[src/rtl/arrhythmia_pkg.sv]
// -----------------------------------------------------------------------------
// arrhythmia_pkg
// Shared definitions for the arrhythmia scoring block: scoring FSM state
// encoding and the default score width / run length.
// No ports (package).
// -----------------------------------------------------------------------------
package arrhythmia_pkg;

    localparam int DEFAULT_BITSIZE  = 20;
    localparam int DEFAULT_MAX_DATA = 101;

    typedef enum logic [1:0] {
        IDLE       = 2'd0,
        RUN        = 2'd1,
        WAIT_LABEL = 2'd2,
        DONE       = 2'd3
    } state_t;

endpackage : arrhythmia_pkg

[src/rtl/sm_compare.sv]
// -----------------------------------------------------------------------------
// sm_compare
// Combinational "a > b" for sign-magnitude operands (MSB = sign, remaining
// bits = magnitude). +0 and -0 compare equal.
// Ports:
//   a, b    : input  [BITSIZE-1:0] sign-magnitude operands
//   a_gt_b  : output               1 when a is strictly greater than b
// -----------------------------------------------------------------------------
module sm_compare
    import arrhythmia_pkg::*;
#(
    parameter int BITSIZE = DEFAULT_BITSIZE
) (
    input  logic [BITSIZE-1:0] a,
    input  logic [BITSIZE-1:0] b,
    output logic               a_gt_b
);

    logic               a_neg;
    logic               b_neg;
    logic [BITSIZE-2:0] a_mag;
    logic [BITSIZE-2:0] b_mag;

    assign a_neg = a[BITSIZE-1];
    assign b_neg = b[BITSIZE-1];
    assign a_mag = a[BITSIZE-2:0];
    assign b_mag = b[BITSIZE-2:0];

    always_comb begin
        // NOTE: a_gt_b is assigned on every path so no latch is inferred.
        a_gt_b = 1'b0;
        if ((a_mag == '0) && (b_mag == '0)) begin
            a_gt_b = 1'b0;                 // both zeros, whatever their signs
        end else if (a_neg != b_neg) begin
            a_gt_b = !a_neg;               // the non-negative one is larger
        end else if (!a_neg) begin
            a_gt_b = (a_mag > b_mag);
        end else begin
            a_gt_b = (a_mag < b_mag);      // both negative: smaller magnitude wins
        end
    end

endmodule : sm_compare

[src/rtl/arrhythmia_score_unit.sv]
// -----------------------------------------------------------------------------
// arrhythmia_score_unit
// Scores a binary classifier run: each done_flag delivers scores {y1,y2};
// pred = (y1 > y2) in sign-magnitude. Each prediction is paired with a
// ground-truth label (one-entry buffer, or same-cycle bypass) and counted.
// Optional macro ARRHY_SCORE_CONFUSION_EN adds confusion-matrix counters.
// Ports:
//   clk, reset            : clock, synchronous active-high reset
//   start, num_cases      : begin a run of num_cases cases
//   y, done_flag          : classifier scores {y1,y2} and their valid pulse
//   label_valid/label/label_ready : ground-truth handshake
//   pred, pred_valid      : scored prediction and its one-cycle strobe
//   total_count, true_count : cases scored / cases correct (saturating)
//   run_done, overrun     : run complete (level) / unexpected done_flag (sticky)
//   tp/tn/fp/fn_count     : confusion counters (ARRHY_SCORE_CONFUSION_EN only)
// -----------------------------------------------------------------------------
module arrhythmia_score_unit
    import arrhythmia_pkg::*;
#(
    parameter  int BITSIZE  = DEFAULT_BITSIZE,
    parameter  int MAX_DATA = DEFAULT_MAX_DATA,
    localparam int CW       = $clog2(MAX_DATA + 1)
) (
    input  logic                 clk,
    input  logic                 reset,
    input  logic                 start,
    input  logic [CW-1:0]        num_cases,
    input  logic [2*BITSIZE-1:0] y,
    input  logic                 done_flag,
    input  logic                 label_valid,
    input  logic                 label,
    output logic                 label_ready,
    output logic                 pred,
    output logic                 pred_valid,
    output logic [CW-1:0]        total_count,
    output logic [CW-1:0]        true_count,
    output logic                 run_done,
    output logic                 overrun
`ifdef ARRHY_SCORE_CONFUSION_EN
    ,
    output logic [CW-1:0]        tp_count,
    output logic [CW-1:0]        tn_count,
    output logic [CW-1:0]        fp_count,
    output logic [CW-1:0]        fn_count
`endif
);

    localparam logic [CW-1:0] CNT_MAX = CW'(MAX_DATA);

    function automatic logic [CW-1:0] sat_inc(input logic [CW-1:0] x);
        return (x >= CNT_MAX) ? x : x + CW'(1);
    endfunction

    state_t        state_q, state_d;
    logic [CW-1:0] num_cases_q, num_cases_d;
    logic [CW-1:0] total_q, total_d;
    logic [CW-1:0] true_q, true_d;
    logic          pred_q, pred_d;
    logic          pred_valid_q, pred_valid_d;
    logic          pend_pred_q, pend_pred_d;   // prediction waiting for its label
    logic          buf_full_q, buf_full_d;
    logic          buf_label_q, buf_label_d;
    logic          overrun_q, overrun_d;

    logic          y_gt;
    logic          ready;
    logic          xfer;
    logic          run_clear;
    logic          score_en;
    logic          score_pred;
    logic          score_label;

    sm_compare #(.BITSIZE(BITSIZE)) u_sm_compare (
        .a      (y[2*BITSIZE-1:BITSIZE]),
        .b      (y[BITSIZE-1:0]),
        .a_gt_b (y_gt)
    );

    assign ready = !buf_full_q && ((state_q == RUN) || (state_q == WAIT_LABEL));
    assign xfer  = label_valid && ready;

    always_comb begin
        state_d      = state_q;
        num_cases_d  = num_cases_q;
        total_d      = total_q;
        true_d       = true_q;
        pred_d       = pred_q;
        pred_valid_d = 1'b0;
        pend_pred_d  = pend_pred_q;
        buf_full_d   = buf_full_q;
        buf_label_d  = buf_label_q;
        overrun_d    = overrun_q;
        run_clear    = 1'b0;
        score_en     = 1'b0;
        score_pred   = 1'b0;
        score_label  = 1'b0;

        unique case (state_q)
            IDLE, DONE: begin
                if (start) begin
                    run_clear   = 1'b1;
                    num_cases_d = num_cases;
                    total_d     = '0;
                    true_d      = '0;
                    overrun_d   = 1'b0;
                    buf_full_d  = 1'b0;
                    state_d     = (num_cases == '0) ? DONE : RUN;
                end else if (done_flag) begin
                    overrun_d = 1'b1;
                end
            end
            RUN: begin
                if (done_flag) begin
                    if (buf_full_q) begin
                        score_en    = 1'b1;
                        score_pred  = y_gt;
                        score_label = buf_label_q;
                        buf_full_d  = 1'b0;
                    end else if (xfer) begin
                        // Label arriving with the scores belongs to this case.
                        score_en    = 1'b1;
                        score_pred  = y_gt;
                        score_label = label;
                    end else begin
                        pend_pred_d = y_gt;
                        state_d     = WAIT_LABEL;
                    end
                end else if (xfer) begin
                    buf_full_d  = 1'b1;
                    buf_label_d = label;
                end
            end
            WAIT_LABEL: begin
                if (done_flag) begin
                    overrun_d = 1'b1;
                end
                if (xfer) begin
                    score_en    = 1'b1;
                    score_pred  = pend_pred_q;
                    score_label = label;
                    state_d     = RUN;
                end
            end
            default: state_d = IDLE;
        endcase

        if (score_en) begin
            pred_d       = score_pred;
            pred_valid_d = 1'b1;
            total_d      = sat_inc(total_q);
            if (score_pred == score_label) begin
                true_d = sat_inc(true_q);
            end
            if (total_d >= num_cases_q) begin
                state_d = DONE;
            end
        end
    end

    always_ff @(posedge clk) begin
        // NOTE: sequential state uses non-blocking assignments so every flop
        // samples the pre-edge values regardless of statement order.
        if (reset) begin
            state_q      <= IDLE;
            num_cases_q  <= '0;
            total_q      <= '0;
            true_q       <= '0;
            pred_q       <= 1'b0;
            pred_valid_q <= 1'b0;
            pend_pred_q  <= 1'b0;
            buf_full_q   <= 1'b0;
            buf_label_q  <= 1'b0;
            overrun_q    <= 1'b0;
        end else begin
            state_q      <= state_d;
            num_cases_q  <= num_cases_d;
            total_q      <= total_d;
            true_q       <= true_d;
            pred_q       <= pred_d;
            pred_valid_q <= pred_valid_d;
            pend_pred_q  <= pend_pred_d;
            buf_full_q   <= buf_full_d;
            buf_label_q  <= buf_label_d;
            overrun_q    <= overrun_d;
        end
    end

    assign label_ready = ready;
    assign pred        = pred_q;
    assign pred_valid  = pred_valid_q;
    assign total_count = total_q;
    assign true_count  = true_q;
    assign run_done    = (state_q == DONE);
    assign overrun     = overrun_q;

`ifdef ARRHY_SCORE_CONFUSION_EN
    logic [CW-1:0] tp_q, tp_d, tn_q, tn_d, fp_q, fp_d, fn_q, fn_d;

    always_comb begin
        tp_d = tp_q;
        tn_d = tn_q;
        fp_d = fp_q;
        fn_d = fn_q;
        if (run_clear) begin
            tp_d = '0;
            tn_d = '0;
            fp_d = '0;
            fn_d = '0;
        end else if (score_en) begin
            unique case ({score_pred, score_label})
                2'b11:   tp_d = sat_inc(tp_q);
                2'b00:   tn_d = sat_inc(tn_q);
                2'b10:   fp_d = sat_inc(fp_q);
                default: fn_d = sat_inc(fn_q);
            endcase
        end
    end

    always_ff @(posedge clk) begin
        if (reset) begin
            tp_q <= '0;
            tn_q <= '0;
            fp_q <= '0;
            fn_q <= '0;
        end else begin
            tp_q <= tp_d;
            tn_q <= tn_d;
            fp_q <= fp_d;
            fn_q <= fn_d;
        end
    end

    assign tp_count = tp_q;
    assign tn_count = tn_q;
    assign fp_count = fp_q;
    assign fn_count = fn_q;
`endif

endmodule : arrhythmia_score_unit

[config.mk]
export PLATFORM = asap7
export DESIGN_NAME = arrhythmia_score_unit
export DESIGN_NICKNAME = d
export VERILOG_FILES = /design/src/rtl/arrhythmia_pkg.sv /design/src/rtl/sm_compare.sv /design/src/rtl/arrhythmia_score_unit.sv
export SDC_FILE = /design/constraint.sdc
export NUM_CORES = 1
export LEC_CHECK = 0
export BUFFER_PORTS_ARGS = -buffer_cell BUFx4_ASAP7_75t_R
export CAP_MARGIN = 0
export CORE_UTILIZATION = 50
export CORNER = TC
export CTS_BUF_LIST = BUFx2_ASAP7_75t_R
export CTS_CLUSTER_DIAMETER = 15
export DETAILED_ROUTE_END_ITERATION = 10
export PLACE_DENSITY = 0.86
export SKIP_CTS_REPAIR_TIMING = 1
export SYNTH_ARGS = -nofsm -noshare
export SYNTH_HDL_FRONTEND = slang
export SYNTH_SLANG_ARGS = --single-unit
export TNS_END_PERCENT = 5
[constraint.sdc]
# times in ps, capacitances in fF
create_clock -name clk -period 1020 [get_ports clk]
set_input_delay 51 -clock clk [delete_from_list [all_inputs] [get_ports clk]]
set_output_delay 51 -clock clk [all_outputs]
set_load 5 [all_outputs]
# Word-level counts from Yosys, hierarchy flattened
# Index checks and enable logic that the tools add are counted.
# Widths: inputs -> output; s select.
# word_totals
reg_bits	29
# op_classes
addsub	2
magnitude_cmp	5
reduce_logical	20
eq_ne	8
muxes	42
bitwise	3
# op_table
operator	n
$mux 7	9
$logic_not 19->1	2
$gt 19x19->1	1
$lt 19x19->1	1
$mux 1	19
$mux 2	8
$add 7x1->7 const B	2
$ge 7x7->1 const B	2
$pmux 1 s2	5
$reduce_bool 2->1	4
$ge 7x7->1	1
$logic_not 7->1	1
$ne 3x3->1 const B	2
$pmux 2 s3	1
$reduce_and 3->1	2
$eq 2x2->1 const B	2
$reduce_and 2->1	2
$reduce_and 4->1	1
$logic_and 1x1->1	3
$not 1->1	3
$eq 2x1->1 const B	1
$logic_not 1->1	2
$logic_not 2->1	1
$ne 2x2->1 const B	1
other kinds (4)	4

# Depth between registers and ports, before layout
# Gate-level depths: netlist (run 1).
# logic_depth
ltp_word	11
depth_mapped	12

# Cells and area by module
# A second synthesis (run 1) with hierarchy kept.
# hier_totals
hier_cells	318
hier_area_um2	36.450
# by_module_without_submodules
mod	n_inst	area_each_um2	seq_area_each_um2	cells_per_inst
arrhythmia_score_unit	1	27.119	8.456	227
sm_compare	1	9.331	0.000	91

# Worst setup path after synthesis (run 1)
# OpenSTA, ideal clock, no wires.
# synth_timing
kind	flip-flop to flip-flop
start	register total_q[5] (netlist: total_count[5])
end	register state_q[1]
setup_slack_ps	624.5
arrival_time_ps	389.2
setup_time_ps	6.3
t_required_ps	1013.7
stages_incl_launch_ff	12
n_path_buf	1
period_less_slack_ps	395.5
cell_sequence	DFFHQNx1 -> INVx2 -> OA211x2 -> BUFx3 -> OR3x1 -> XNOR2x1 -> MAJx2 -> MAJx2 -> MAJx2 -> MAJx2 -> MAJx2 -> AO32x1
# synth_between
elab_chain_cells	5
# synth_rtl
item	line	source
start, declared	arrhythmia_score_unit.sv:56	logic [CW-1:0] total_q, total_d;
start signal, assigned	arrhythmia_score_unit.sv:177	total_q <= total_d;
$add 7x1->7 or $ge 7x7->1 (tied branches)	arrhythmia_score_unit.sv:51	return (x >= CNT_MAX) ? x : x + CW'(1);
$mux 7 *	arrhythmia_score_unit.sv:51	
$ge 7x7->1 *	arrhythmia_score_unit.sv:154	if (total_d >= num_cases_q) begin
$mux 2 *	arrhythmia_score_unit.sv:154	
$mux 2 *	arrhythmia_score_unit.sv:147	if (score_en) begin
end signal, assigned	arrhythmia_score_unit.sv:175	state_q <= state_d;
end, declared	arrhythmia_score_unit.sv:54	state_t state_q, state_d;
# Every way passes the cells marked *; elsewhere a longest branch is shown, timed or not.
# A chain may end at the register's enable or synchronous reset.

# Worst setup path in the final report (run 1)
# layout_timing
start	register total_q[0] (netlist: total_count[0])
end	register state_q[1]
# Same word-level chain as after synthesis.

==> flow_metrics.env, run 1 <==
export IMPL_synth_common_cells="INVx1 (57), DFFHQNx1 (29), OA211x2 (24)"
export IMPL_cts_sinks=29
export IMPL_worst_pin_slew_ps=153.4
export IMPL_slew_headroom_pct=52.07
export IMPL_pwr_share_clk_pct=16.7
export IMPL_synth_seq_cells=29
export IMPL_pwr_share_seq_pct=39.1
export IMPL_vias=2997
export IMPL_status="finished, final reports clean"
export IMPL_gp_congestion=0.5346
export IMPL_n_antenna_cell=0
export IMPL_die_area_sq_um=110.0
export IMPL_path_class="register to register"
export IMPL_clk_latency_ps=51
export IMPL_required_ps=1064
export IMPL_first_pass_iters=3
export IMPL_hp_class="primary input to register"
export IMPL_io_pins=72
export IMPL_grt_usage_pct=8.310
export IMPL_grt_max_degree=26
export IMPL_cp_max_fo=10
export IMPL_synth_comb_area_leader="simple AND/OR/NAND/NOR gates"
export IMPL_slowest_delay_ps=90
export IMPL_hold_viol_final=0
export IMPL_crit_arrival_ps=460
export IMPL_multi_input_area_sq_um=24.03
export IMPL_fp_row_count=31
export IMPL_p_sw_mw=0.03721
export IMPL_finalClockSkew_ps=5.338
export IMPL_regArea_sq_um=8.456
export IMPL_netlist_area_sq_um=36.01
export IMPL_period_minus_slack_ps=416.3
export IMPL_synth_nets=370
export IMPL_synthSimpleGateAreaFrac_pct=28.62
export IMPL_netlist_instances=317
export IMPL_crit_chain="AOI21x1 -> OA211x2 -> OR3x1 -> OR2x2 -> XNOR2x1 -> MAJx2 -> MAJx2 -> MAJx2 -> MAJx2 -> AO32x1"
export IMPL_netSwitchingFraction_pct=35.11
export IMPL_final_nets=438
export IMPL_grt_pass1_wl_um=1226
export IMPL_synth_compound_area_share_pct=27.53
export IMPL_syn2layout_area_growth_pct=24.09
export IMPL_die_w_um=10.49
export IMPL_grt_overflow_total=0
export IMPL_syn_area_per_cell_sq_um=0.1136
export IMPL_place_hpwl_um=605.2
export IMPL_drive_gt1_share_pct=43.78
export IMPL_synth_flop_cell="DFFHQNx1"
export IMPL_r2r_setup_slack_ps=604
export IMPL_p_int_mw=0.06874
export IMPL_synth_most_common_cell="INVx1"
export IMPL_synth_seq_area_share_pct=23.48
export IMPL_synthXorXnorAreaFrac_pct=7.652
export IMPL_maxCapViolCount=0
export IMPL_port_buffer_count=71
export IMPL_synth_area_top_cells="DFFHQNx1 (23%), OA211x2 (7.8%), INVx1 (6.9%)"
export IMPL_drtIter0Drc=82
export IMPL_post_drt_wl_per_cell_um=1.621
export IMPL_grt_pass1_vias=2861
export IMPL_critPathCaptureType="register"
export IMPL_cts_clk_slew_worst_paths_ps=31
export IMPL_ant_nets=0
export IMPL_post_synth_top_area_cell="DFFHQNx1"
export IMPL_cts_buffers=5
export IMPL_yosysUniqueCellTypes=39
export IMPL_finalSetupViolCount=0
export IMPL_cts_root_buf="BUFx2"
export IMPL_fillers=380
export IMPL_critPathLaunchType="register"
export IMPL_drcViolationCount=0
export IMPL_clockBufferDepth=2
export IMPL_synth_top_area_share_pct=23.48
export IMPL_start_util_pct=51.08
export IMPL_rsz0062_at_grt="false"
export IMPL_htree_levels=2
export IMPL_cts_tree="done"
export IMPL_wl_um=726
export IMPL_placeableCoreArea_sq_um=70.51
export IMPL_path_common_cell="MAJx2"
export IMPL_via_per_inst=6.690
export IMPL_fmax_mhz=2402
export IMPL_synthAdderAreaFrac_pct=2.915
export IMPL_worst_hold_slack_ps=24.86
export IMPL_synthArstFlopShare_pct=0
export IMPL_yosysWarningCount=1
export IMPL_p_comb_share_pct=44.2
export IMPL_fin_crit_sh_pct=40.81
export IMPL_maxSlewViolCount=0
export IMPL_p_per_area_nw_per_um2=2372
export IMPL_fin_setup_tns_ps=0
export IMPL_worst_path_max_delay_cell="DFFHQNx1"
export IMPL_peakVddDrop_mv=0.8731
export IMPL_p_leak_nw=41.39
export IMPL_fp_dieH_um=10.49
power by group through the flow:
stage               clock [mW]  sequential (mW)  combinational, mW
floorplan                    0           0.0422             0.0359
global placement             0           0.0429             0.0462
detailed placement           0           0.0429             0.0467
CTS                     0.0178           0.0414             0.0468
global route            0.0189           0.0416             0.0488
finish                  0.0177           0.0414             0.0469
worst paths after layout:
kind	start	end	depth (start not counted)
setup reg to reg	total_count[0]$_SDFFE_PP0P_	state_q[1]$_SDFF_PP0_	10
setup / recovery	total_count[0]$_SDFFE_PP0P_	state_q[1]$_SDFF_PP0_	10
hold reg to reg	true_count[5]$_SDFFE_PP0P_	true_count[5]$_SDFFE_PP0P_	2
hold / removal	reset	total_count[4]$_SDFFE_PP0P_	2
cells by family after synthesis:
logic type,after synthesis
compound gates,83
flops,29
fa+ha+maj,8
simple gates,111
buf+inv,69
xor+xnor,17
per-layer routing:
metal | GRT usage, % | vias up | part of all wire, % | wire length [um]
M7 | 0 | - | 0 | 0
M4 | 3.674 | 33 | 12 | 84
M2 | 18.23 | 1552 | 37 | 272
M3 | 16.08 | 169 | 46 | 336
M5 | 2.600 | 0 | 4.4 | 32
M6 | 0 | 0 | 0 | 0
M1 | - | 1243 | - | -
worst max-delay path, delay by kind of cell, from the launching register on:
kind	cells	cell delay [ps]
adders and majority gates	4	118
xor gates and xnor gates	1	28
DFF	1	90
and+or+nand+nor	2	72
AOI/OAI and AO/OA	3	99
state kept, by name, summed over array words and instances (netlist names):
register and flops:
num_cases_q 7, total_count 7, true_count 7, state_q 2
buf_full_q 1, buf_label_q 1, overrun 1, pend_pred_q 1
pred 1, pred_valid 1
final cells by class:
cell class                 instances  area share, %
multi-input combinational        219          53.77
sequential                        29          18.92
timing repair buffer              71          16.22
inverter                          59          5.840
tap                               62          4.046
clock buffer                       5         0.8157
clock inverter                     3         0.3915
cells in the final DEF (no fill, tap or decap), drive strengths merged, types with 15 or more instances in the layout:
cell type / instances
OR3: 15
OA211: 24
INV: 62
BUF: 76
DFFHQN: 29
AND2: 16
AO21: 16
NAND2: 23
stage by stage:
step / area [sq um] / cells / setup WS, ps / utilization (%) / power, mW
2_1_floorplan: 36.01 / 317 / 624.5 / - / 0.07814
3_3_place_gp: 44.15 / 440 / 594.3 / 62.61 / 0.08902
3_5_place_dp: 44.15 / 440 / 590.5 / 62.61 / 0.08959
4_1_cts: 44.69 / 448 / 608.5 / 63.38 / 0.1060
5_1_grt: 44.69 / 448 / 595.4 / 63.38 / 0.1093
6_report: 44.69 / 448 / 603.7 / 63.38 / 0.1060
Note: power is estimated with default switching activity, not from simulation.
==> run 2, diff against run 1 <==
==> constraint.sdc (replaced) <==
# times in ps, capacitances in fF
create_clock -name clk -period 395 [get_ports clk]
set_input_delay 19.75 -clock clk [delete_from_list [all_inputs] [get_ports clk]]
set_output_delay 19.75 -clock clk [all_outputs]
set_load 5 [all_outputs]
==> flow_metrics.env, run 2 (synthesis gave the netlist of run 1 again) <==
export IMPL_status="finished, final reports clean"
export IMPL_hp_start="label"
export IMPL_finalSetupViolCount=0
export IMPL_cts_buffers=5
export IMPL_place_hpwl_um=607.2
export IMPL_path_delay_family="adder cells"
export IMPL_ff2ff_path_depth=10
export IMPL_io_pins=72
export IMPL_hold_viol_final=0
export IMPL_finalClockSkew_ps=5.296
export IMPL_fmax_mhz=2611
export IMPL_fp_dieH_um=10.49
export IMPL_cts_sinks=29
export IMPL_slowest_delay_ps=71
export IMPL_worst_hold_slack_ps=4.069
export IMPL_holdPathEnd="buf_label_q$_SDFFE_PP0P_"
export IMPL_rsz0062_at_grt="false"
export IMPL_use_m3_pct=15.77
export IMPL_period_minus_slack_ps=383.0
export IMPL_p_leak_nw=43.04
export IMPL_cp_max_fo=5
export IMPL_drcViolationCount=0
export IMPL_grt_overflow_total=0
export IMPL_via_per_inst=6.594
export IMPL_start_util_pct=51.08
export IMPL_grt_util_m2_pct=17.34
export IMPL_critPathLaunchType="register"
export IMPL_die_area_sq_um=110.0
export IMPL_worst_pin_slew_ps=149.3
export IMPL_htree_levels=2
export IMPL_design_area_sq_um=45.55
export IMPL_crit_arrival_ps=428
export IMPL_drtIter0Drc=57
export IMPL_maxSlewViolCount=0
export IMPL_post_drt_wl_per_cell_um=1.576
export IMPL_worstReg2RegEnd="state_q[1]$_SDFF_PP0_"
export IMPL_ant_nets=0
export IMPL_fillers=386
export IMPL_grt_max_degree=26
export IMPL_layout_commonest_cell="BUFx4"
export IMPL_required_ps=440
export IMPL_fp_row_count=31
export IMPL_maxCapViolCount=0
export IMPL_slew_headroom_pct=53.33
export IMPL_hold_depth=2
export IMPL_p_per_area_nw_per_um2=6076
export IMPL_final_nets=448
export IMPL_fin_crit_sh_pct=96.96
export IMPL_syn2layout_area_growth_pct=26.48
export IMPL_peakVddDrop_mv=1.665
export IMPL_setup_slack_ps=12.00
export IMPL_gp_congestion=0.5549
export IMPL_cts_clk_slew_worst_paths_ps=32
export IMPL_grt_busiest_layer="M2"
export IMPL_cts_root_buf="BUFx2"
export IMPL_critPathCaptureType="register"
export IMPL_worst_path_max_delay_cell="DFFHQNx1"
export IMPL_drive_gt1_share_pct=45.20
export IMPL_r2r_setup_slack_ps=12
export IMPL_grt_usage_pct=8.185
export IMPL_grt_pass1_vias=2930
export IMPL_p_total_mw=0.2767
export IMPL_vias=3020
export IMPL_first_pass_iters=4
export IMPL_die_w_um=10.49
export IMPL_clockBufferDepth=2
export IMPL_port_buffer_count=71
export IMPL_n_antenna_cell=0
export IMPL_pre_cts_slack_ps=-3.345
export IMPL_placeableCoreArea_sq_um=70.51
export IMPL_final_cell_mix="BUFx4 (71), INVx1 (57), DFFHQNx1 (29), OA211x2 (24), NAND2x1 (23)"
export IMPL_grt_pass1_wl_um=1200
export IMPL_wl_um=722
export IMPL_hp_class="primary input to register"
export IMPL_r2r_start="total_count[5]$_SDFFE_PP0P_"
export IMPL_cp_num_buf_inv=1
export IMPL_dpl_cell_area_sq_um=44.94
export IMPL_use_m4_pct=4.041
export IMPL_path_class="register to register"
export IMPL_cts_tree="done"
export IMPL_clk_latency_ps=51
export IMPL_crit_chain="INVx2 -> OA211x2 -> OR3x1 -> XNOR2x1 -> MAJx2 -> MAJx2 -> MAJx2 -> MAJx2 -> MAJx2 -> AO32x1"
export IMPL_path_common_cell="MAJx2"
==> run 2: worst max path at each step <==
stage	from	to	slack [ps]	cells after the start
floorplan	total_count[5]$_SDFFE_PP0P_	state_q[1]$_SDFF_PP0_	1	11
global placement	y[12]	true_count[5]$_SDFFE_PP0P_	2	11
detailed placement	y[23]	true_count[1]$_SDFFE_PP0P_	-3	11
CTS	total_count[5]$_SDFFE_PP0P_	state_q[1]$_SDFF_PP0_	14	10
global route	total_count[5]$_SDFFE_PP0P_	state_q[1]$_SDFF_PP0_	2	10
finish	total_count[5]$_SDFFE_PP0P_	state_q[1]$_SDFF_PP0_	12	10
==> run 2: metal layers <==
layer | wire length, um | up-vias | part of all wire, %
M7 | 0 | - | 0
M6 | 0 | 0 | 0
M5 | 31 | 0 | 4.3
M4 | 77 | 37 | 11
M3 | 339 | 146 | 47
M2 | 273 | 1575 | 38
M1 | - | 1262 | -
==> run 2: where the power goes <==
part           internal [mW]  total, mW  switching [mW]  leakage, nW
registers             0.0991      0.105         0.00638         6.43
logic                 0.0660      0.125          0.0589         36.1
clock network         0.0148     0.0463          0.0315        0.495
total                  0.180      0.277          0.0968         43.0
==> run 2: cell type report <==
cell class / count / area [sq um] / area share (%)
well taps: 62 / 1.808 / 3.969
inverters: 59 / 2.610 / 5.730
clock buffers: 5 / 0.3645 / 0.8003
multi-input cells: 219 / 24.03 / 52.75
clock inverters: 3 / 0.1750 / 0.3841
flip-flops and latches: 29 / 8.456 / 18.57
repair buffers: 81 / 8.106 / 17.80
==> run 2: through the flow <==
stage          utilization [%]  setup TNS (ps)  instances
2_1_floorplan                -               0        317
3_3_place_gp             63.73               0        449
3_5_place_dp             63.73          -9.003        449
4_1_cts                  64.50               0        457
5_1_grt                  64.60               0        458
6_report                 64.60               0        458
